The PDK used here is ASAP7 with modified .lib files: the timing, capacitance and power values were changed, while the .lef, .gds and wire RC files are unchanged. All results below are for the modified .lib, and differ from what the original PDK gives.

<file path="src/rtl/wb_writeback_queue_if.sv">
// rtl/wb_writeback_queue_if.sv - MEM-side entry, register-file port and forwarding bundle
interface wb_writeback_queue_if #(
  parameter int DEPTH = 4,
  parameter int RA_W  = 5
);
  logic                      in_valid;
  logic                      in_ready;
  logic                      in_we;
  logic [RA_W-1:0]           in_rd;
  logic [5:0]                in_op;
  logic [31:0]               in_pc;
  logic [31:0]               in_imm;
  logic [31:0]               in_alu;
  logic [1:0]                in_daddr;
  logic [31:0]               in_drdata;
  logic                      rf_grant;
  logic                      rf_we;
  logic [RA_W-1:0]           rf_waddr;
  logic [31:0]               rf_wdata;
  logic [RA_W-1:0]           fwd_raddr;
  logic                      fwd_hit;
  logic [31:0]               fwd_data;
  logic                      misalign_err;
  logic [$clog2(DEPTH):0]    count;

  modport master (
    output in_valid, in_we, in_rd, in_op, in_pc, in_imm, in_alu, in_daddr, in_drdata,
           rf_grant, fwd_raddr,
    input  in_ready, rf_we, rf_waddr, rf_wdata, fwd_hit, fwd_data, misalign_err, count
  );

  modport slave (
    input  in_valid, in_we, in_rd, in_op, in_pc, in_imm, in_alu, in_daddr, in_drdata,
           rf_grant, fwd_raddr,
    output in_ready, rf_we, rf_waddr, rf_wdata, fwd_hit, fwd_data, misalign_err, count
  );
endinterface

</file>
<file path="src/rtl/wb_writeback_queue.sv">
// rtl/wb_writeback_queue.sv - writeback formatting, FIFO to register-file port, forwarding lookup
module wb_writeback_queue #(
  parameter int DEPTH  = 4,
  parameter int RA_W   = 5,
  parameter int PC_INC = 4
) (
  input logic               clk,
  input logic               rst,
  wb_writeback_queue_if.slave bus
);
  localparam int PW = $clog2(DEPTH);
  localparam int CW = PW + 1;

  localparam logic [5:0] OP_PCREL = 6'b000001;
  localparam logic [5:0] OP_LINK0 = 6'b000010;
  localparam logic [5:0] OP_LINK1 = 6'b000011;
  localparam logic [5:0] OP_LB    = 6'b001010;
  localparam logic [5:0] OP_LH    = 6'b001011;
  localparam logic [5:0] OP_LW    = 6'b001100;
  localparam logic [5:0] OP_LBU   = 6'b001101;
  localparam logic [5:0] OP_LHU   = 6'b001110;

  logic [RA_W-1:0] q_rd   [DEPTH];
  logic [31:0]     q_data [DEPTH];
  logic [PW-1:0]   head, tail, fidx;
  logic [CW-1:0]   cnt;

  logic            rf_we_q;
  logic [RA_W-1:0] rf_waddr_q;
  logic [31:0]     rf_wdata_q;
  logic            err_q;

  logic [7:0]      ld_byte;
  logic [15:0]     ld_half;
  logic [31:0]     wb_val;
  logic            misaligned, accept, push, pop;
  logic            fwd_hit_c;
  logic [31:0]     fwd_data_c;

  always_comb begin
    ld_byte = '0;
    case (bus.in_daddr)
      2'd0: ld_byte = bus.in_drdata[7:0];
      2'd1: ld_byte = bus.in_drdata[15:8];
      2'd2: ld_byte = bus.in_drdata[23:16];
      default: ld_byte = bus.in_drdata[31:24];
    endcase
    ld_half = bus.in_daddr[1] ? bus.in_drdata[31:16] : bus.in_drdata[15:0];

    wb_val = bus.in_alu;
    case (bus.in_op)
      OP_PCREL:           wb_val = bus.in_pc + bus.in_imm;
      OP_LINK0, OP_LINK1: wb_val = bus.in_pc + 32'(PC_INC);
      OP_LB:              wb_val = {{24{ld_byte[7]}}, ld_byte};
      OP_LBU:             wb_val = {24'd0, ld_byte};
      OP_LH:              wb_val = {{16{ld_half[15]}}, ld_half};
      OP_LHU:             wb_val = {16'd0, ld_half};
      OP_LW:              wb_val = bus.in_drdata;
      default:            wb_val = bus.in_alu;
    endcase
  end

  assign misaligned = ((bus.in_op == OP_LH) || (bus.in_op == OP_LHU)) && bus.in_daddr[0];
  assign accept     = bus.in_valid && bus.in_ready;
  // Non-writing and x0 destinations are consumed here so they never occupy a slot
  assign push       = accept && bus.in_we && (bus.in_rd != '0) && !misaligned;
  assign pop        = (cnt != '0) && bus.rf_grant;

  assign bus.in_ready     = (cnt < CW'(DEPTH));
  assign bus.count        = cnt;
  assign bus.rf_we        = rf_we_q;
  assign bus.rf_waddr     = rf_waddr_q;
  assign bus.rf_wdata     = rf_wdata_q;
  assign bus.misalign_err = err_q;
  assign bus.fwd_hit      = fwd_hit_c;
  assign bus.fwd_data     = fwd_data_c;

  always_ff @(posedge clk) begin
    if (rst) begin
      head       <= '0;
      tail       <= '0;
      cnt        <= '0;
      rf_we_q    <= 1'b0;
      rf_waddr_q <= '0;
      rf_wdata_q <= '0;
      err_q      <= 1'b0;
    end else begin
      err_q <= accept && misaligned;
      if (push) tail <= tail + 1'b1;
      if (pop) begin
        head       <= head + 1'b1;
        rf_we_q    <= 1'b1;
        rf_waddr_q <= q_rd[head];
        rf_wdata_q <= q_data[head];
      end else begin
        rf_we_q <= 1'b0;
      end
      cnt <= cnt + CW'(push) - CW'(pop);
    end
  end

  always_ff @(posedge clk) begin
    if (!rst && push) begin
      q_rd[tail]   <= bus.in_rd;
      q_data[tail] <= wb_val;
    end
  end

  // Scan oldest to youngest so the last match left standing is the youngest one
  always_comb begin
    fwd_hit_c  = 1'b0;
    fwd_data_c = '0;
    fidx       = '0;
    if (rf_we_q && (rf_waddr_q == bus.fwd_raddr)) begin
      fwd_hit_c  = 1'b1;
      fwd_data_c = rf_wdata_q;
    end
    for (int i = 0; i < DEPTH; i++) begin
      fidx = head + PW'(i);
      if ((CW'(i) < cnt) && (q_rd[fidx] == bus.fwd_raddr)) begin
        fwd_hit_c  = 1'b1;
        fwd_data_c = q_data[fidx];
      end
    end
    if (bus.fwd_raddr == '0) begin
      fwd_hit_c  = 1'b0;
      fwd_data_c = '0;
    end
  end
endmodule

</file>
<file path="src/flat_wrapper.sv">
// flat-port wrapper written by rule: the top's interface ports become plain ports
module wb_writeback_queue_flat 
#(
  parameter int DEPTH  = 4,
  parameter int RA_W   = 5,
  parameter int PC_INC = 4
)
  (clk, rst, bus_in_valid, bus_in_we, bus_in_rd, bus_in_op, bus_in_pc, bus_in_imm, bus_in_alu, bus_in_daddr, bus_in_drdata, bus_rf_grant, bus_fwd_raddr, bus_in_ready, bus_rf_we, bus_rf_waddr, bus_rf_wdata, bus_fwd_hit, bus_fwd_data, bus_misalign_err, bus_count);
  wb_writeback_queue_if #(.DEPTH(DEPTH), .RA_W(RA_W)) bus_i ();
  input logic clk;
  input logic rst;
  input wire logic [$bits(bus_i.in_valid)-1:0] bus_in_valid;
  input wire logic [$bits(bus_i.in_we)-1:0] bus_in_we;
  input wire logic [$bits(bus_i.in_rd)-1:0] bus_in_rd;
  input wire logic [$bits(bus_i.in_op)-1:0] bus_in_op;
  input wire logic [$bits(bus_i.in_pc)-1:0] bus_in_pc;
  input wire logic [$bits(bus_i.in_imm)-1:0] bus_in_imm;
  input wire logic [$bits(bus_i.in_alu)-1:0] bus_in_alu;
  input wire logic [$bits(bus_i.in_daddr)-1:0] bus_in_daddr;
  input wire logic [$bits(bus_i.in_drdata)-1:0] bus_in_drdata;
  input wire logic [$bits(bus_i.rf_grant)-1:0] bus_rf_grant;
  input wire logic [$bits(bus_i.fwd_raddr)-1:0] bus_fwd_raddr;
  output wire logic [$bits(bus_i.in_ready)-1:0] bus_in_ready;
  output wire logic [$bits(bus_i.rf_we)-1:0] bus_rf_we;
  output wire logic [$bits(bus_i.rf_waddr)-1:0] bus_rf_waddr;
  output wire logic [$bits(bus_i.rf_wdata)-1:0] bus_rf_wdata;
  output wire logic [$bits(bus_i.fwd_hit)-1:0] bus_fwd_hit;
  output wire logic [$bits(bus_i.fwd_data)-1:0] bus_fwd_data;
  output wire logic [$bits(bus_i.misalign_err)-1:0] bus_misalign_err;
  output wire logic [$bits(bus_i.count)-1:0] bus_count;
  assign bus_i.in_valid = bus_in_valid;
  assign bus_i.in_we = bus_in_we;
  assign bus_i.in_rd = bus_in_rd;
  assign bus_i.in_op = bus_in_op;
  assign bus_i.in_pc = bus_in_pc;
  assign bus_i.in_imm = bus_in_imm;
  assign bus_i.in_alu = bus_in_alu;
  assign bus_i.in_daddr = bus_in_daddr;
  assign bus_i.in_drdata = bus_in_drdata;
  assign bus_i.rf_grant = bus_rf_grant;
  assign bus_i.fwd_raddr = bus_fwd_raddr;
  assign bus_in_ready = bus_i.in_ready;
  assign bus_rf_we = bus_i.rf_we;
  assign bus_rf_waddr = bus_i.rf_waddr;
  assign bus_rf_wdata = bus_i.rf_wdata;
  assign bus_fwd_hit = bus_i.fwd_hit;
  assign bus_fwd_data = bus_i.fwd_data;
  assign bus_misalign_err = bus_i.misalign_err;
  assign bus_count = bus_i.count;
  wb_writeback_queue #(.DEPTH(DEPTH), .RA_W(RA_W), .PC_INC(PC_INC)) u_core (.clk(clk), .rst(rst), .bus(bus_i));
endmodule
</file>
<file path="config.mk">
export PLATFORM = asap7
export DESIGN_NAME = wb_writeback_queue_flat
export DESIGN_NICKNAME = d
export VERILOG_FILES = /design/src/rtl/wb_writeback_queue_if.sv /design/src/rtl/wb_writeback_queue.sv /design/src/flat_wrapper.sv
export SDC_FILE = /design/constraint.sdc
export NUM_CORES = 1
export LEC_CHECK = 0
export ABC_AREA = 1
export BUFFER_PORTS_ARGS = -buffer_cell BUFx3_ASAP7_75t_R
export CAP_MARGIN = 15
export CORE_ASPECT_RATIO = 1.2
export CORE_UTILIZATION = 65
export CORNER = TC
export CTS_CLUSTER_DIAMETER = 8
export DETAILED_ROUTE_END_ITERATION = 6
export PLACE_DENSITY_LB_ADDON = 0.1
export REMOVE_ABC_BUFFERS = 1
export SETUP_SLACK_MARGIN = 40.0
export SLEW_MARGIN = 20
export SYNTH_ARGS = -nofsm -noshare
export SYNTH_HDL_FRONTEND = slang
export SYNTH_SLANG_ARGS = --single-unit
export TC_NLDM_LIB_FILES = /design/modified/asap7sc7p5t_AO_RVT_TT_nldm_211120.lib /design/modified/asap7sc7p5t_INVBUF_RVT_TT_nldm_220122.lib /design/modified/asap7sc7p5t_OA_RVT_TT_nldm_211120.lib /design/modified/asap7sc7p5t_SIMPLE_RVT_TT_nldm_211120.lib /design/modified/asap7sc7p5t_SEQ_RVT_TT_nldm_220123.lib
export TNS_END_PERCENT = 1
</file>
<file path="constraint.sdc">
# times in ps, capacitances in fF
create_clock -name clk -period 610 [get_ports clk]
set_input_delay 61 -clock clk [delete_from_list [all_inputs] [get_ports clk]]
set_output_delay 61 -clock clk [all_outputs]
set_load 3 [all_outputs]
</file>
<file path="asap7_excerpts/config.mk">
# From asap7/config.mk (excerpt)
# The design's config.mk overrides what is set with ?=.
export DONT_USE_CELLS          = *x1p*_ASAP7* *xp*_ASAP7*
export DONT_USE_CELLS          += SDF* ICG*
export PLACE_DENSITY ?= 0.60
export MIN_ROUTING_LAYER       ?= M2
export MIN_CLK_ROUTING_LAYER   ?= M4
export MAX_ROUTING_LAYER       ?= M7
</file>
<file path="asap7_excerpts/tech.lef">
# From asap7/lef/asap7_tech_1x_201209.lef (excerpt)
LAYER M1
  TYPE ROUTING ;
  DIRECTION VERTICAL ;
  PITCH 0.036 ;
  WIDTH 0.018 ;
END M1
LAYER M2
  TYPE ROUTING ;
  DIRECTION HORIZONTAL ;
  WIDTH 0.018 ;
  PITCH 0.045 0.036 ;
END M2
LAYER M3
  TYPE ROUTING ;
  DIRECTION VERTICAL ;
  PITCH 0.036 ;
  WIDTH 0.018 ;
END M3
LAYER M4
  TYPE ROUTING ;
  DIRECTION HORIZONTAL ;
  PITCH 0.048 ;
  WIDTH 0.024 ;
END M4
LAYER M5
  TYPE ROUTING ;
  DIRECTION VERTICAL ;
  PITCH 0.048 ;
  WIDTH 0.024 ;
END M5
LAYER M6
  TYPE ROUTING ;
  DIRECTION HORIZONTAL ;
  PITCH 0.064 ;
  WIDTH 0.032 ;
END M6
LAYER M7
  TYPE ROUTING ;
  DIRECTION VERTICAL ;
  PITCH 0.064 ;
  WIDTH 0.032 ;
  TYPE ROUTING ;
  DIRECTION VERTICAL ;
END M7
# From asap7/lef/asap7sc7p5t_28_R_1x_220121a.lef (excerpt)
SITE asap7sc7p5t
  CLASS CORE ;
  SIZE 0.054 BY 0.270 ;
END asap7sc7p5t
</file>
<file path="asap7_excerpts/setRC.tcl">
# From asap7/setRC.tcl (excerpt)
# kohm/um and fF/um, for estimates until the routed wires are extracted.
set_layer_rc -layer M2 -resistance 4.62311E-02 -capacitance 1.84542E-01
set_layer_rc -layer M3 -resistance 3.63251E-02 -capacitance 1.53955E-01
set_layer_rc -layer M4 -resistance 2.03083E-02 -capacitance 1.89434E-01
set_layer_rc -layer M5 -resistance 1.93005E-02 -capacitance 1.71593E-01
set_layer_rc -layer M6 -resistance 1.18619E-02 -capacitance 1.76146E-01
set_layer_rc -layer M7 -resistance 1.25311E-02 -capacitance 1.47030E-01
set_wire_rc -signal -resistance 3.23151E-02 -capacitance 1.73323E-01
set_wire_rc -clock -resistance 5.13971E-02 -capacitance 1.44549E-01
</file>
<file path="asap7_excerpts/modified/cells.lib">
/* modified .lib: these are not the original PDK's values */
/* An excerpt, not the whole library; the values are the modified ones that the flow read. Cells:
   for some kinds of gate, the type with the most instances after synthesis of run 1. Some cells of
   the worst setup path after layout of run 1 are included. Delay tables are given for some arcs of
   that path, cut to the rows and columns near its slews and loads. Further tables are examples,
   with their first few index points only. Units and nominal conditions, the same in each file, are
   given once. Other cells, attributes and tables are omitted. */
/* /design/modified/asap7sc7p5t_AO_RVT_TT_nldm_211120.lib (modified) */
library (asap7sc7p5t_AO_RVT_TT_nldm_211120) {
  delay_model : table_lookup;
  capacitive_load_unit (1,ff);
  leakage_power_unit : "1pW";
  time_unit : "1ps";
  voltage_unit : "1V";
  nom_voltage : 0.7;
  lu_table_template (delay_template_7x7_x1) {
    variable_1 : input_net_transition;
    variable_2 : total_output_net_capacitance;
  }
  power_lut_template (power_template_7x7_x1) {
    variable_1 : input_transition_time;
    variable_2 : total_output_net_capacitance;
  }
  cell (AO21x1_ASAP7_75t_R) {
    area : 0.08748;
    leakage_power () {
      value : 137.106;
    }
    pin (Y) {
      direction : output;
      function : "(A1 * A2) + (B)";
      max_capacitance : 46.08;
      internal_power () {
        related_pin : "B";
        when : "(!A1 * !A2)";
        rise_power (power_template_7x7_x1) {
          index_1 ("5, 10");
          index_2 ("0.72, 1.44");
          values ( \
            "0.139479, 0.145074", \
            "0.133739, 0.139017" \
          );
        }
      }
    }
    pin (A1) {
      direction : input;
      capacitance : 0.561585;
    }
    pin (A2) {
      direction : input;
      capacitance : 0.57572;
    }
    pin (B) {
      direction : input;
      capacitance : 0.576444;
    }
  }
  cell (AOI21x1_ASAP7_75t_R) {
    area : 0.11664;
    pin (Y) {
      direction : output;
      function : "(!A1 * !B) + (!A2 * !B)";
      max_capacitance : 23.04;
      timing () {
        related_pin : "A2";
        timing_sense : negative_unate;
        timing_type : combinational;
        cell_fall (delay_template_7x7_x1) {
          index_1 ("10, 20, 40");
          index_2 ("0.72, 1.44");
          values ( \
            "8.9343, 11.0278", \
            "10.8553, 13.2278", \
            "13.742, 16.6116" \
          );
        }
      }
    }
    pin (A1) {
      direction : input;
      capacitance : 1.12365;
    }
    pin (A2) {
      direction : input;
      capacitance : 0.972922;
    }
    pin (B) {
      direction : input;
      capacitance : 1.14571;
    }
  }
}
/* /design/modified/asap7sc7p5t_INVBUF_RVT_TT_nldm_220122.lib (modified) */
library (asap7sc7p5t_INVBUF_RVT_TT_nldm_211120) {
  lu_table_template (delay_template_7x7_x1) {
    variable_1 : input_net_transition;
    variable_2 : total_output_net_capacitance;
  }
  cell (BUFx2_ASAP7_75t_R) {
    area : 0.0729;
    leakage_power () {
      value : 163.711;
    }
    pin (Y) {
      direction : output;
      function : "A";
      max_capacitance : 92.16;
    }
    pin (A) {
      direction : input;
      capacitance : 0.432766;
    }
  }
  cell (BUFx3_ASAP7_75t_R) {
    area : 0.08748;
    pin (Y) {
      direction : output;
      function : "A";
      max_capacitance : 92.16;
      timing () {
        related_pin : "A";
        timing_sense : positive_unate;
        timing_type : combinational;
        cell_fall (delay_template_7x7_x1) {
          index_1 ("10, 20, 40, 80");
          index_2 ("1.44, 2.88, 5.76, 11.52, 23.04, 46.08");
          values ( \
            "10.9997, 12.3398, 14.5942, 18.5977, 26.2162, 41.2593", \
            "13.2135, 14.5418, 16.7837, 20.6857, 28.2971, 43.3244", \
            "16.9372, 18.3346, 20.6507, 24.6692, 32.2088, 47.2106", \
            "22.0812, 23.5846, 26.0359, 30.1918, 37.8054, 52.8133" \
          );
        }
      }
    }
    pin (A) {
      direction : input;
      capacitance : 0.509968;
    }
  }
  cell (INVx1_ASAP7_75t_R) {
    area : 0.04374;
    leakage_power () {
      value : 58.8326;
    }
    pin (Y) {
      direction : output;
      function : "!A";
      max_capacitance : 46.08;
      timing () {
        related_pin : "A";
        timing_sense : negative_unate;
        timing_type : combinational;
        cell_fall (delay_template_7x7_x1) {
          index_1 ("20, 40");
          index_2 ("0.72, 1.44");
          values ( \
            "9.80292, 12.9731", \
            "12.8709, 17.2879" \
          );
        }
      }
    }
    pin (A) {
      direction : input;
      capacitance : 0.725316;
    }
  }
}
/* /design/modified/asap7sc7p5t_OA_RVT_TT_nldm_211120.lib (modified) */
library (asap7sc7p5t_OA_RVT_TT_nldm_211120) {
  lu_table_template (delay_template_7x7_x1) {
    variable_1 : input_net_transition;
    variable_2 : total_output_net_capacitance;
  }
  cell (OAI21x1_ASAP7_75t_R) {
    area : 0.11664;
    leakage_power () {
      value : 123.275;
    }
    pin (Y) {
      direction : output;
      function : "(!A1 * !A2) + (!B)";
      max_capacitance : 46.08;
      timing () {
        related_pin : "A2";
        timing_sense : negative_unate;
        timing_type : combinational;
        cell_rise (delay_template_7x7_x1) {
          index_1 ("80, 160");
          index_2 ("0.72, 1.44");
          values ( \
            "23.8216, 28.4443", \
            "31.1965, 37.5273" \
          );
        }
      }
    }
    pin (A1) {
      direction : input;
      capacitance : 0.878796;
    }
    pin (A2) {
      direction : input;
      capacitance : 0.752473;
    }
    pin (B) {
      direction : input;
      capacitance : 0.988045;
    }
  }
}
/* /design/modified/asap7sc7p5t_SIMPLE_RVT_TT_nldm_211120.lib (modified) */
library (asap7sc7p5t_SIMPLE_RVT_TT_nldm_211120) {
  lu_table_template (delay_template_7x7_x1) {
    variable_1 : input_net_transition;
    variable_2 : total_output_net_capacitance;
  }
  power_lut_template (power_template_7x7_x1) {
    variable_1 : input_transition_time;
    variable_2 : total_output_net_capacitance;
  }
  cell (AND2x2_ASAP7_75t_R) {
    area : 0.08748;
    leakage_power () {
      value : 272.611;
    }
    pin (Y) {
      direction : output;
      function : "(A * B)";
      max_capacitance : 92.16;
    }
    pin (A) {
      direction : input;
      capacitance : 0.449493;
    }
    pin (B) {
      direction : input;
      capacitance : 0.489479;
    }
  }
  cell (AND3x1_ASAP7_75t_R) {
    area : 0.08748;
    pin (Y) {
      direction : output;
      function : "(A * B * C)";
      max_capacitance : 46.08;
      timing () {
        related_pin : "C";
        timing_sense : positive_unate;
        timing_type : combinational;
        cell_rise (delay_template_7x7_x1) {
          index_1 ("10, 20, 40, 80");
          index_2 ("0.72, 1.44");
          values ( \
            "26.9557, 31.1096", \
            "28.8997, 33.0428", \
            "32.1208, 36.3656", \
            "37.0542, 41.388" \
          );
        }
      }
    }
    pin (A) {
      direction : input;
      capacitance : 0.548472;
    }
    pin (B) {
      direction : input;
      capacitance : 0.514304;
    }
    pin (C) {
      direction : input;
      capacitance : 0.51363;
    }
  }
  cell (MAJx2_ASAP7_75t_R) {
    area : 0.13122;
    leakage_power () {
      value : 257.6;
    }
    pin (Y) {
      direction : output;
      function : "(A * B) + (A * C) + (B * C)";
      max_capacitance : 92.16;
      timing () {
        related_pin : "A";
        timing_sense : positive_unate;
        timing_type : combinational;
        cell_rise (delay_template_7x7_x1) {
          index_1 ("5, 10, 20");
          index_2 ("1.44, 2.88, 5.76");
          values ( \
            "22.0246, 25.9328, 32.5686", \
            "23.5238, 27.4242, 34.0597", \
            "26.8114, 30.6965, 37.3312" \
          );
        }
      }
    }
    pin (A) {
      direction : input;
      capacitance : 0.460166;
    }
    pin (B) {
      direction : input;
      capacitance : 0.868337;
    }
    pin (C) {
      direction : input;
      capacitance : 0.738438;
    }
  }
  cell (NAND2x1_ASAP7_75t_R) {
    area : 0.08748;
    leakage_power () {
      value : 79.3749;
    }
    pin (Y) {
      direction : output;
      function : "(!A) + (!B)";
      max_capacitance : 46.08;
      timing () {
        related_pin : "A";
        timing_sense : negative_unate;
        timing_type : combinational;
        cell_rise (delay_template_7x7_x1) {
          index_1 ("10, 20, 40");
          index_2 ("0.72, 1.44, 2.88");
          values ( \
            "8.58567, 10.7593, 14.8505", \
            "11.183, 13.3157, 17.4576", \
            "15.1454, 17.9774, 22.8231" \
          );
        }
      }
      internal_power () {
        related_pin : "B";
        rise_power (power_template_7x7_x1) {
          index_1 ("5, 10");
          index_2 ("0.72, 1.44");
          values ( \
            "0.164811, 0.171367", \
            "0.158327, 0.163464" \
          );
        }
      }
    }
    pin (A) {
      direction : input;
      capacitance : 1.0793;
    }
    pin (B) {
      direction : input;
      capacitance : 1.07946;
    }
  }
  cell (NOR2x1_ASAP7_75t_R) {
    area : 0.08748;
    leakage_power () {
      value : 93.5516;
    }
    pin (Y) {
      direction : output;
      function : "(!A * !B)";
      max_capacitance : 46.08;
    }
    pin (A) {
      direction : input;
      capacitance : 1.11151;
    }
    pin (B) {
      direction : input;
      capacitance : 1.12907;
    }
  }
  cell (NOR2x2_ASAP7_75t_R) {
    area : 0.1458;
    pin (Y) {
      direction : output;
      function : "(!A * !B)";
      max_capacitance : 92.16;
      timing () {
        related_pin : "A";
        timing_sense : negative_unate;
        timing_type : combinational;
        cell_fall (delay_template_7x7_x1) {
          index_1 ("40, 80, 160, 320");
          index_2 ("1.44, 2.88, 5.76");
          values ( \
            "19.1362, 23.2249, 29.6734", \
            "25.741, 31.0189, 39.9999", \
            "34.8583, 42.1114, 54.2053", \
            "47.6702, 57.1839, 73.3176" \
          );
        }
      }
    }
    pin (A) {
      direction : input;
      capacitance : 2.14318;
    }
    pin (B) {
      direction : input;
      capacitance : 2.27642;
    }
  }
  cell (OR2x2_ASAP7_75t_R) {
    area : 0.08748;
    leakage_power () {
      value : 183.227;
    }
    pin (Y) {
      direction : output;
      function : "(A) + (B)";
      max_capacitance : 92.16;
      timing () {
        related_pin : "B";
        timing_sense : positive_unate;
        timing_type : combinational;
        cell_fall (delay_template_7x7_x1) {
          index_1 ("10, 20, 40, 80");
          index_2 ("11.52, 23.04");
          values ( \
            "35.0383, 50.4694", \
            "37.6577, 53.0916", \
            "42.5574, 57.9259", \
            "49.7832, 65.3529" \
          );
        }
      }
    }
    pin (A) {
      direction : input;
      capacitance : 0.587792;
    }
    pin (B) {
      direction : input;
      capacitance : 0.604086;
    }
  }
  cell (XOR2x2_ASAP7_75t_R) {
    area : 0.16038;
    leakage_power () {
      value : 440.303;
    }
    pin (Y) {
      direction : output;
      function : "(A * !B) + (!A * B)";
      max_capacitance : 92.16;
      timing () {
        related_pin : "A";
        timing_sense : positive_unate;
        timing_type : combinational;
        when : "!B";
        cell_rise (delay_template_7x7_x1) {
          index_1 ("5, 10, 20");
          index_2 ("1.44, 2.88");
          values ( \
            "24.8611, 29.0774", \
            "26.163, 30.3765", \
            "28.5771, 32.7709" \
          );
        }
      }
    }
    pin (A) {
      direction : input;
      capacitance : 0.745878;
    }
    pin (B) {
      direction : input;
      capacitance : 0.787345;
    }
  }
}
/* /design/modified/asap7sc7p5t_SEQ_RVT_TT_nldm_220123.lib (modified) */
library (asap7sc7p5t_SEQ_RVT_TT_nldm_220123) {
  lu_table_template (delay_template_7x7) {
    variable_1 : input_net_transition;
    variable_2 : total_output_net_capacitance;
  }
  power_lut_template (passive_power_template_7x1) {
    variable_1 : input_transition_time;
  }
  cell (DFFHQNx1_ASAP7_75t_R) {
    area : 0.2916;
    leakage_power () {
      value : 360.687;
    }
    pin (QN) {
      direction : output;
      function : "IQN";
      max_capacitance : 46.08;
      timing () {
        related_pin : "CLK";
        timing_sense : non_unate;
        timing_type : rising_edge;
        cell_rise (delay_template_7x7) {
          index_1 ("10, 20, 40");
          index_2 ("1.44, 2.88");
          values ( \
            "31.5589, 36.2424", \
            "33.4821, 38.1651", \
            "36.6699, 41.3562" \
          );
        }
      }
    }
    pin (CLK) {
      direction : input;
      capacitance : 0.531704;
      internal_power () {
        when : "(!D * !QN)";
        fall_power (passive_power_template_7x1) {
          index_1 ("5, 10, 20");
          values ( \
            "0.803372, 0.798567, 0.790308" \
          );
        }
      }
    }
    pin (D) {
      direction : input;
      capacitance : 0.625881;
    }
    ff (IQN,IQNN) {
      clocked_on : "CLK";
      next_state : "!D";
    }
  }
}
</file>
Results with the modified .lib:
# The excerpt's cells in the synthesized netlist of run 1
# synth_cell_usage
cell_type	n	area_um2
NAND2x1	741	64.823
INVx1	472	20.645
AO21x1	350	30.618
OAI21x1	246	28.693
DFFHQNx1	196	57.154
NOR2x1	161	14.084
BUFx2	154	11.227
AND2x2	111	9.710
AOI21x1	84	9.798
OR2x2	81	7.086
XOR2x2	38	6.094
BUFx3	34	2.974
AND3x1	16	1.400
NOR2x2	5	0.729
MAJx2	3	0.394
other types (23)	465	60.507
total	3157	325.936

# Slew, load and delay along the final worst setup path of run 1
# Loads are pin plus wire capacitance. Wire resistance can move a delay away from a plain table lookup.
# layout_path_start
path_kind	register -> output
launch_clock_arrival_ps	45.6
# layout_arcs
cell_type	arc	edges	wire_delay_in_ps	input_transition_ps	load_fF	cell_delay_ps
DFFHQNx1	CLK->QN	rise->rise	0.0	10.1	2.67	35.5
BUFx3	A->Y	rise->rise	0.1	21.1	41.52	39.6
NOR2x2	A->Y	rise->fall	3.0	84.0	4.33	36.1
OR2x2	B->Y	fall->fall	0.2	38.6	19.48	48.9
BUFx3	A->Y	fall->fall	3.7	65.7	35.77	29.8
NAND2x1	B->Y	fall->rise	7.0	64.9	1.77	21.0
AND3x1	C->Y	rise->rise	0.1	23.3	0.91	30.5
OAI21x1	A2->Y	rise->fall	0.1	16.3	0.79	11.0
INVx1	A->Y	fall->rise	0.1	13.5	1.23	11.5
NAND2x1	A->Y	rise->fall	0.1	14.3	8.76	21.9
BUFx6f	A->Y	fall->fall	2.8	44.7	49.12	23.2
OAI21x1	A2->Y	fall->rise	30.8	100.0	0.80	26.2
INVx1	A->Y	rise->fall	0.1	29.9	1.11	13.3
NAND2x1	A->Y	fall->rise	0.1	14.4	1.02	10.6
AOI21x1	A2->Y	rise->fall	0.1	11.8	1.34	11.0
BUFx3	A->Y	fall->fall	0.3	17.3	3.23	14.0
# layout_path_end
arrival_time_ps	478.8
required_ps	549.0
slack_ps	70.2

Results with the modified .lib:
==> impl_metrics.ini, run 1 <==
[timing]
final.hold.worst_slack_ps = 34.84
finalSetupViolations = 0
final_hold_viols = 0
achievable-frequency_mhz = 1853
fin_tns_setup_ps = 0
period_needed_ps = 539.8
min_period_over_period_pct = 88.49
worstMarginPinSlew_ps = 216.9
setup_slack_ps = 70.22
grt_setup_unrepaired = false
timing.max_slew.rel_slack_pct = 32.22
finClkSkew_ps = 5.525
timing.final.max_slew_violations = 0

[logic_synthesis]
synth-main-ff-cell = DFFHQNx1_ASAP7_75t_R
synth.largest_area_cell = NAND2x1_ASAP7_75t_R
synth.area.top_cells = NAND2x1_ASAP7_75t_R 20%, DFFHQNx1_ASAP7_75t_R 18%, AO21x1_ASAP7_75t_R 9.4%, NAND3x1_ASAP7_75t_R 9.0%, OAI21x1_ASAP7_75t_R 8.8%
syn_area_per_cell_sq_um = 0.1032
synth-async-reset-ratio_pct = 0
netlist_area_before_placement_sq_um = 325.9
syn_inst = 3157
netlist-cell-type-count = 38
synth.yosys.seq_area_share_pct = 17.54
synth_largest_type_area_fraction_pct = 19.89
yosysWarnings = 1
yosys_register_bits = 196

[grt]
grt_usage_pct = 16.71
grt_max_degree = 75
grt-ovfl-total = 0
number_of_global_route_vias_before_repair = 24200
grt_pass1_wl_mm = 12.69

[clock_tree]
clock_sinks = 196
cts_buffer_depth = 2
clk_pin_slew_ps = 11
cts.hold.buffers_added = 0
cts-htree-levels = 4
cts_resized = 0
cts_inserted_buffers = 17
cts_tree = done
cts_setup_buffers = 0
worstSkewPairLatency_ps = 46
cts-root-buf = BUFx8_ASAP7_75t_R

[floorplan]
die_area_sq_um = 595.3
die_width_microns = 22.44
die_h_microns = 26.53
initial_utilization_pct = 65.71
floorplan.core_area_sq_um = 496.0
design.portCount = 227
fp-row-count = 90

[pwr]
switching_share_pct = 39.57
leakage_nw = 360.8
ir_drop_v = 0.005134
power.internal_mw = 1.882
powerDensity_nw_per_um2 = 9024
power.switching_mw = 1.233
power_frac_clock_pct = 11.2
p_comb_share_pct = 57.8
seq_power_share_pct = 31.0

[setup_path]
timing.critical_path.fanout_max = 47
timing.critical_path.to_type = output pin
critPathRequiredTime_ps = 549
reg2reg_from = u_core.bus.count[2]
critPathLaunchType = flip-flop
path_class = reg -> out
startpoint = u_core.head[1]
arrival_time_at_the_worst_endpoint_ps = 479

[detailed_routing]
drt_wl_total_mm = 8.352
post_drt_wl_per_cell_microns = 2.435
drtIter0Drc = 445
antenna_left = 0
vias = 26312
viasPerCell = 7.671
drc = 0
detail_route.first_pass.iterations = 4

[placement]
port_buffers = 226
place_ws_ps = 131.2
routabilityCongestion = 0.6293
estimated_wirelength_of_the_detail_placed_design_mm = 6.389
placed_cells_incl_taps = 3399

[cells_and_area]
insertedDiodeCount = 0
finish.net_count = 3391
layout.cells.non_filler = 3430
post_route_cells_drive_above_1_share_pct = 19.97
num-fill-cells = 2921
area.growth.synth_to_final_pct = 5.909

[hold_path]
min_path_type = in -> reg
min_from = rst

[status]
status = finished clean

[run]
drv_cap = 0
==> state kept, by name, summed over array words and instances, names as in the netlist, 2 cells and up, named ones only <==
| signal | count |
|---|---|
| u_core.head | 2 |
| u_core.q_rd | 20 |
| u_core.q_data | 128 |
| u_core.tail | 2 |
| u_core.bus.rf_wdata | 32 |
| u_core.bus.rf_waddr | 5 |
| u_core.bus.count | 3 |
==> synthesized netlist by cell type, drive strengths merged, types with 33 or more instances <==
master,instances
NOR2,166
NAND3,183
AND2,111
AO22,33
OAI21,246
OA21,57
INV,485
AOI21,84
DFFHQN,196
OR3,76
XOR2,42
BUF,202
AO21,350
OR2,81
OA211,33
NAND2,748
==> power by group through the flow <==
stage / logic, mW / clock network [mW] / registers [mW]
3_3_place_gp: 1.76 / 0 / 0.974
5_1_grt: 1.86 / 0.361 / 0.972
6_report: 1.80 / 0.349 / 0.966
2_1_floorplan: 1.50 / 0 / 0.996
4_1_cts: 1.79 / 0.349 / 0.965
3_5_place_dp: 1.78 / 0 / 0.977
==> logic make-up after synthesis <==
family / share of synthesized area [%]
xor gates and xnor gates: 2.281
DFF: 17.54
and+or+nand+nor: 42.38
AOI/OAI and AO/OA: 26.00
adders and majority gates: 0.2460
buffers and inverters: 11.55
==> per-layer routing <==
metal / GRT usage, % / up-vias / routed length [microns] / part of all wire (%)
M2: 35.59 / 14013 / 2676 / 32
M1: - / 10175 / - / -
M7: 0 / - / 0 / 0
M5: 3.816 / 2 / 262 / 3.1
M3: 37.65 / 1882 / 4394 / 53
M6: 0 / 0 / 0 / 0
M4: 3.278 / 240 / 1019 / 12
==> final timing paths <==
check | end | slack, ps | depth (start not counted)
setup / recovery | bus_fwd_data[20] | 70 | 15
hold / removal | u_core.bus.count[2] | 35 | 3
setup reg to reg | u_core.q_rd[2][4] | 208 | 11
hold reg to reg | u_core.q_data[0][13] | 35 | 1
==> layout by cell type (no fill, tap or decap), drive strengths merged <==
cell     synthesis  layout
FA               2       2
OR2             81      81
AO22            33      33
XOR2            42      42
NAND2          748     748
AOI21           84      84
OAI22            3       3
OR4             17      17
AND2           111     111
AOI211           5       5
OR3             76      76
NOR3             3       3
OAI21          246     246
OA211           33      33
MAJ              3       3
BUF            202     284
INV            485     495
XNOR2            4       4
OR5              4       4
AND3            17      17
AOI221           1       1
CKINVDC          0       1
AO32             1       1
OA21            57      57
NAND3          183     183
DFFHQN         196     196
AO21           350     350
AND4             4       4
NOR2           166     166
==> cell type report <==
cell class	count	area (sq um)	share of cell area [%]
clock buffer	20	5.657	1.639
clock inverter	11	1.137	0.3294
inverter	485	21.55	6.243
multi-input combinational	2274	231.1	66.95
sequential	196	57.15	16.56
tap	180	5.249	1.521
timing repair buffer	264	23.33	6.758
==> stage by stage <==
| step | total power, mW | cell area, sq um | util, % |
|---|---|---|---|
| floorplan | 2.493 | 309.8 | - |
| global placement | 2.736 | 338.4 | 68.22 |
| detailed placement | 2.758 | 338.4 | 68.22 |
| CTS | 3.101 | 345.2 | 69.59 |
| global route | 3.192 | 345.2 | 69.59 |
| finish | 3.115 | 345.2 | 69.59 |
==> worst max-delay path: stages (launching register included) <==
cell	delay, ps
DFFHQNx1_ASAP7_75t_R	36
BUFx3_ASAP7_75t_R	40
NOR2x2_ASAP7_75t_R	36
OR2x2_ASAP7_75t_R	49
BUFx3_ASAP7_75t_R	30
NAND2x1_ASAP7_75t_R	21
AND3x1_ASAP7_75t_R	31
OAI21x1_ASAP7_75t_R	11
INVx1_ASAP7_75t_R	12
NAND2x1_ASAP7_75t_R	22
BUFx6f_ASAP7_75t_R	23
OAI21x1_ASAP7_75t_R	26
INVx1_ASAP7_75t_R	13
NAND2x1_ASAP7_75t_R	11
AOI21x1_ASAP7_75t_R	11
BUFx3_ASAP7_75t_R	14
Power figures use the tool's default switching activity.
==> inputs of run 2 (changes only) <==
Clock period 610 ps to 635 ps, I/O delays scaled along.
Results with the modified .lib:
==> run 2 against run 1 <==
Against the previous run:
- register-to-register slack better by 16 ps
- hold slack better by 0.97 ps
- via count down 0.46%
- non-clock buffer count unchanged
- global-route usage down 0.052 points
- clock skew up 0.36 ps
- sequential power down 4.0%
- die area unchanged
- combinational power down 4%
- cell count about the same
- critical path type unchanged
- critical endpoint is now bus_fwd_data[22]
- largest cell class unchanged
==> impl_metrics.ini, run 2 (same netlist as run 1, synthesis figures left out) <==
[setup_path]
startpoint = u_core.head[0]
timing.critical_path.max_delay_family = buffers and inverters
worst_case_reg_to_reg_path_depth = 11
timing.critical_path.fanout_max = 69
cpPeakStageDelay_ps = 53
arrival_time_at_the_worst_endpoint_ps = 476
r2r_end = u_core.q_data[2][3]
critPathLaunchType = flip-flop
ff2ff_setup_slack_ps = 224
worst-path-buf-inv = 6
timing.critical_path.to_type = output pin
cp_cell_sequence = BUFx3 > INVx5 > BUFx6f > BUFx16f > NOR2x1 > AO21x1 > AND2x2 > AO21x1 > OAI21x1 > INVx1 > NAND2x1 > AOI21x1 > BUFx3
path_class = reg -> out
reg2reg_from = u_core.bus.count[2]
critPathRequiredTime_ps = 572
crit_slowest_cell = INVx5_ASAP7_75t_R

[floorplan]
initial_utilization_pct = 65.71
die_width_microns = 22.44
die_area_sq_um = 595.3
fp-row-count = 90
die_h_microns = 26.53
design.portCount = 227
floorplan.core_area_sq_um = 496.0

[detailed_routing]
drtIter0Drc = 404
vias = 26192
wirelength_m2_mm = 2.640
drc = 0
detail_route.first_pass.iterations = 4
drt_wl_total_mm = 8.297
viasPerCell = 7.634
m4WireLength_mm = 1.115
m3WireLength_mm = 4.325
post_drt_wl_per_cell_microns = 2.418
antenna_left = 0
highest-signal-layer = M5

[timing]
finalSetupViolations = 0
min_period_over_period_pct = 84.89
timing.max_slew.rel_slack_pct = 42.98
finClkSkew_ps = 5.884
fin_tns_setup_ps = 0
grt_setup_unrepaired = false
setup_slack_ps = 95.95
achievable-frequency_mhz = 1855
timing.final.max_slew_violations = 0
worstMarginPinSlew_ps = 182.5
final_hold_viols = 0
period_needed_ps = 539.0

[run]
drv_cap = 0

[hold_path]
min_from = u_core.q_data[2][13]
min_path_type = reg -> reg
worst_hold_path.endpoint = u_core.q_data[2][13]
hold-path-cell-count = 1

[clock_tree]
clk_pin_slew_ps = 11
cts_buffer_depth = 2
clock_sinks = 196
cts-htree-levels = 4
cts_inserted_buffers = 17
cts_setup_buffers = 0
cts.hold.buffers_added = 0
cts-root-buf = BUFx8_ASAP7_75t_R
cts_tree = done
worstSkewPairLatency_ps = 47
cts_resized = 0

[pwr]
powerDensity_nw_per_um2 = 8671
total_power_mw = 3.008
ir_drop_v = 0.006115
leakage_nw = 362.6

[placement]
estimated_wirelength_of_the_detail_placed_design_mm = 6.236
port_buffers = 226
placed_cells_incl_taps = 3398
place_ws_ps = 149.3
routabilityCongestion = 0.6237

[grt]
grt-ovfl-total = 0
grt_max_degree = 126
grt_usage_pct = 16.66
grt_pass1_wl_mm = 12.72
number_of_global_route_vias_before_repair = 24362

[cells_and_area]
register_with_the_highest_flop_count = u_core.q_data
layout.cells.non_filler = 3431
layout.cells.most_common_list = 741 x NAND2x1_ASAP7_75t_R, 471 x INVx1_ASAP7_75t_R, 350 x AO21x1_ASAP7_75t_R
post_route_cells_drive_above_1_share_pct = 19.99
insertedDiodeCount = 0
layout_commonest_cell = NAND2x1_ASAP7_75t_R
max_ffs_per_register = 128
area.growth.synth_to_final_pct = 6.441
finish.net_count = 3391

[status]
status = finished clean
==> run 2: final cells by class <==
cell class,count,area (sq um)
clock buffers,17,5.307
flip-flops and latches,196,57.15
repair buffers,264,23.74
well taps,180,5.249
multi-input cells,2274,231.1
fillers,2835,149.1
clock inverters,15,2.814
inverters,485,21.55
==> run 2: metal layers <==
metal	vias up	track usage, %
M7	-	0
M6	0	0
M5	0	3.256
M4	213	4.121
M3	1883	36.93
M2	13921	35.90
M1	10175	-
==> run 2: how the worst max path moves through the flow <==
stage,endpoint,slack [ps],cells past startpoint
4_1_cts,bus_fwd_data[11],99,16
2_1_floorplan,bus_fwd_data[0],-143,11
6_report,bus_fwd_data[22],96,13
5_1_grt,bus_fwd_data[10],81,16
3_5_place_dp,bus_fwd_data[11],149,16
3_3_place_gp,bus_fwd_data[11],156,16
==> run 2: through the flow <==
step / cell area [sq um] / utilization (%) / hold slack [ps]
3_5_place_dp: 338.5 / 68.24 / 35.75
4_1_cts: 346.6 / 69.88 / 35.71
5_1_grt: 346.9 / 69.94 / 36.75
2_1_floorplan: 309.8 / - / 34.36
6_report: 346.9 / 69.94 / 35.81
3_3_place_gp: 338.5 / 68.24 / 35.38
==> run 2: power by group <==
part           leakage (nW)  switching [mW]  total [mW]  internal, mW
registers              68.9          0.0977       0.927         0.829
logic                   281           0.921        1.73         0.806
clock network          12.4           0.181       0.354         0.173
==> run 2: worst reg2reg max path: stages, from the launching register on <==
cell and delay, ps:
DFFHQNx1_ASAP7_75t_R 37, INVx2_ASAP7_75t_R 19, OR3x1_ASAP7_75t_R 26, INVx1_ASAP7_75t_R 13, NAND2x1_ASAP7_75t_R 9, AOI21x1_ASAP7_75t_R 35
INVx1_ASAP7_75t_R 29, OR3x1_ASAP7_75t_R 27, BUFx3_ASAP7_75t_R 43, INVx3_ASAP7_75t_R 94, OAI21x1_ASAP7_75t_R 50, OAI21x1_ASAP7_75t_R 14
==> inputs of run 3 (changes only) <==
Settings changed: ABC_AREA 1 to 0, CORE_UTILIZATION 65 to 55.
Clock period 635 ps to 454 ps, I/O delays scaled along.
Results with the modified .lib:
==> run 3 against run 2 <==
Against the previous run:
- the flow now finishes with violations (slew limit)
- largest cell class unchanged
- clock skew fell by 0.34 ps
- cell count fell by 17%
- global-route usage fell by 2.0 points
==> impl_metrics.ini, run 3 <==
[cells_and_area]
finish.net_count = 2792
layout_commonest_cell = AO21x1_ASAP7_75t_R
area.growth.synth_to_final_pct = 7.833
final_design_area_no_fill_sq_um = 310.3
max_ffs_per_register = 128
layout.cells.most_common_list = 345 x AO21x1_ASAP7_75t_R, 272 x BUFx3_ASAP7_75t_R, 249 x NAND2x1_ASAP7_75t_R
post_route_cells_drive_above_1_share_pct = 43.10
register_with_the_highest_flop_count = u_core.q_data
num-fill-cells = 2933
insertedDiodeCount = 0

[grt]
grt-ovfl-total = 0
grt_usage_pct = 14.70
grt_pass1_wl_mm = 11.60
grt_max_degree = 127
number_of_global_route_vias_before_repair = 21039

[placement]
port_buffers = 226
routabilityCongestion = 0.5915
place_area_sq_um = 299.0
estimated_wirelength_of_the_detail_placed_design_mm = 5.791

[timing]
timing.max_slew.rel_slack_pct = -2.238
achievable-frequency_mhz = 2231
finalSetupViolations = 0
final.hold.worst_slack_ps = 25.39
worstMarginPinSlew_ps = 327.2
grt_setup_unrepaired = true
period_needed_ps = 448.2
timing.final.max_slew_violations = 14
min_period_over_period_pct = 98.73
finClkSkew_ps = 5.545
final_hold_viols = 0
fin_tns_setup_ps = 0

[setup_path]
path_class = reg -> out
crit_slowest_cell = NOR2x1_ASAP7_75t_R
arrival_time_at_the_worst_endpoint_ps = 403
cpPeakStageDelay_ps = 47
timing.critical_path.fanout_max = 126
critPathRequiredTime_ps = 409
crit_top_cell = AO21x1_ASAP7_75t_R
critPathLaunchType = flip-flop
worst_case_reg_to_reg_path_depth = 7
cp_cell_sequence = BUFx3 > BUFx8 > BUFx6f > NOR2x1 > AO21x1 > AO21x1 > AO21x1 > AOI211x1 > BUFx3
timing.critical_path.to_type = output pin

[logic_synthesis]
syn_inst = 2577
synth-main-ff-cell = DFFHQNx1_ASAP7_75t_R
syn_area_per_cell_sq_um = 0.1117
yosys_register_bits = 196
yosysWarnings = 1
dominant_cell_by_count_in_the_synthesized_netlist = AO21x1_ASAP7_75t_R
netlist_area_before_placement_sq_um = 287.8
synth.yosys.seq_area_share_pct = 19.86
yosys-top-cells-count = 346 x AO21x1_ASAP7_75t_R, 250 x BUFx2_ASAP7_75t_R, 250 x NAND2x1_ASAP7_75t_R
synth.area.top_cells = DFFHQNx1_ASAP7_75t_R 20%, AO21x1_ASAP7_75t_R 11%, NAND2x1_ASAP7_75t_R 7.6%, OA211x2_ASAP7_75t_R 7.4%, OA21x2_ASAP7_75t_R 6.3%
synth_largest_type_area_fraction_pct = 19.86
synth.largest_area_cell = DFFHQNx1_ASAP7_75t_R
synth-async-reset-ratio_pct = 0
netlist-cell-type-count = 45

[pwr]
leakage_nw = 370.1
ir_drop_v = 0.004870
total_power_mw = 4.097
powerDensity_nw_per_um2 = 13200

[clock_tree]
cts-htree-levels = 4
clk_pin_slew_ps = 9
clock_sinks = 196
cts_inserted_buffers = 17
worstSkewPairLatency_ps = 45
cts_tree = done
cts_buffer_depth = 2
cts-root-buf = BUFx8_ASAP7_75t_R

[run]
drv_cap = 0

[detailed_routing]
m4WireLength_microns = 856
wirelength_m2_mm = 2.784
vias = 24062
post_drt_wl_per_cell_microns = 2.810
drc = 0
antenna_left = 0
m3WireLength_mm = 4.111
detail_route.first_pass.iterations = 4
drt_wl_total_mm = 7.968
viasPerCell = 8.484
drtIter0Drc = 538

[floorplan]
floorplan.core_area_sq_um = 517.8
initial_utilization_pct = 55.58
die_area_sq_um = 619.1
fp-row-count = 92
die_h_microns = 27.06
design.portCount = 227
die_width_microns = 22.88

[hold_path]
min_path_type = in -> reg
hold-path-cell-count = 2

[status]
status = finished, violations left
violations = slew limit
[run 3: cell count changes after synthesis, moves of 32 or more]
cell                  change
OA21x2_ASAP7_75t_R      +122
AO221x1_ASAP7_75t_R      +46
AND3x1_ASAP7_75t_R       +32
OAI21x1_ASAP7_75t_R     -217
NAND3x1_ASAP7_75t_R     -181
OR3x1_ASAP7_75t_R        -33
NOR2x1_ASAP7_75t_R       -59
OA31x2_ASAP7_75t_R       +33
OA211x2_ASAP7_75t_R     +149
AND2x2_ASAP7_75t_R       +64
INVx1_ASAP7_75t_R       -241
NAND2x1_ASAP7_75t_R     -491
AOI211x1_ASAP7_75t_R     +41
BUFx2_ASAP7_75t_R        +96
[run 3: kinds of logic after synthesis]
| kind of cell | synth area share (%) |
|---|---|
| AO/OA/AOI/OAI | 38.21 |
| XOR/XNOR | 4.930 |
| adder cells (fa/ha/maj) | 1.099 |
| buffers and inverters | 10.25 |
| flip-flops | 19.86 |
| AND/OR/NAND/NOR | 25.65 |
[run 3: critical path: cells and delay by family (launching register included)]
| family | cells | cell delay [ps] |
|---|---|---|
| AOI/OAI and AO/OA | 4 | 92 |
| buffers and inverters | 4 | 66 |
| and+or+nand+nor | 1 | 47 |
| DFF | 1 | 44 |
[run 3: repair_timing]
action | in CTS | in global routing
endpoints found under the setup margin | 33 | 33
cloned | 0 | 6
hold buffers | 0 | 0
setup buffers | 10 | 8
pin swaps | 3 | 18
resized for setup | 17 | 21
[run 3: per-stage QoR]
stage	cells	util, %	setup WS [ps]
floorplan	2317	-	-937.0
global placement	2779	57.74	53.97
detailed placement	2779	57.74	50.59
CTS	2821	59.38	38.79
global route	2836	59.93	8.008
finish	2836	59.93	5.759
[run 3: power by group]
| part | total (mW) | internal [mW] | switching, mW |
|---|---|---|---|
| Sequential | 1.32 | 1.16 | 0.160 |
| Combinational | 2.29 | 1.28 | 1.01 |
| Clock | 0.484 | 0.257 | 0.227 |
| Total | 4.10 | 2.70 | 1.40 |
[run 3: worst paths after layout]
path | start | end | slack, ps
max | u_core.head[1] | bus_fwd_data[18] | 6
min | bus_in_rd[1] | u_core.q_rd[0][1] | 25
max reg2reg | u_core.bus.count[2] | u_core.q_data[2][11] | 133
min reg2reg | u_core.q_data[2][23] | u_core.q_data[2][23] | 37
[run 3: cell type report]
class	count	area, sq um	area share [%]
repair buffers	303	29.22	9.416
well taps	184	5.365	1.729
multi-input cells	1890	201.4	64.88
flip-flops and latches	196	57.24	18.45
clock buffers	21	6.036	1.945
inverters	231	10.22	3.294
clock inverters	11	0.8894	0.2866
[run 3: layer usage]
layer	GRT usage, %	up-vias	part of all wire [%]
M7	0	-	0
M6	0	0	0
M5	3.033	0	2.7
M4	3.535	158	11
M3	32.23	1654	52
M2	32.04	13190	35
M1	-	9060	-
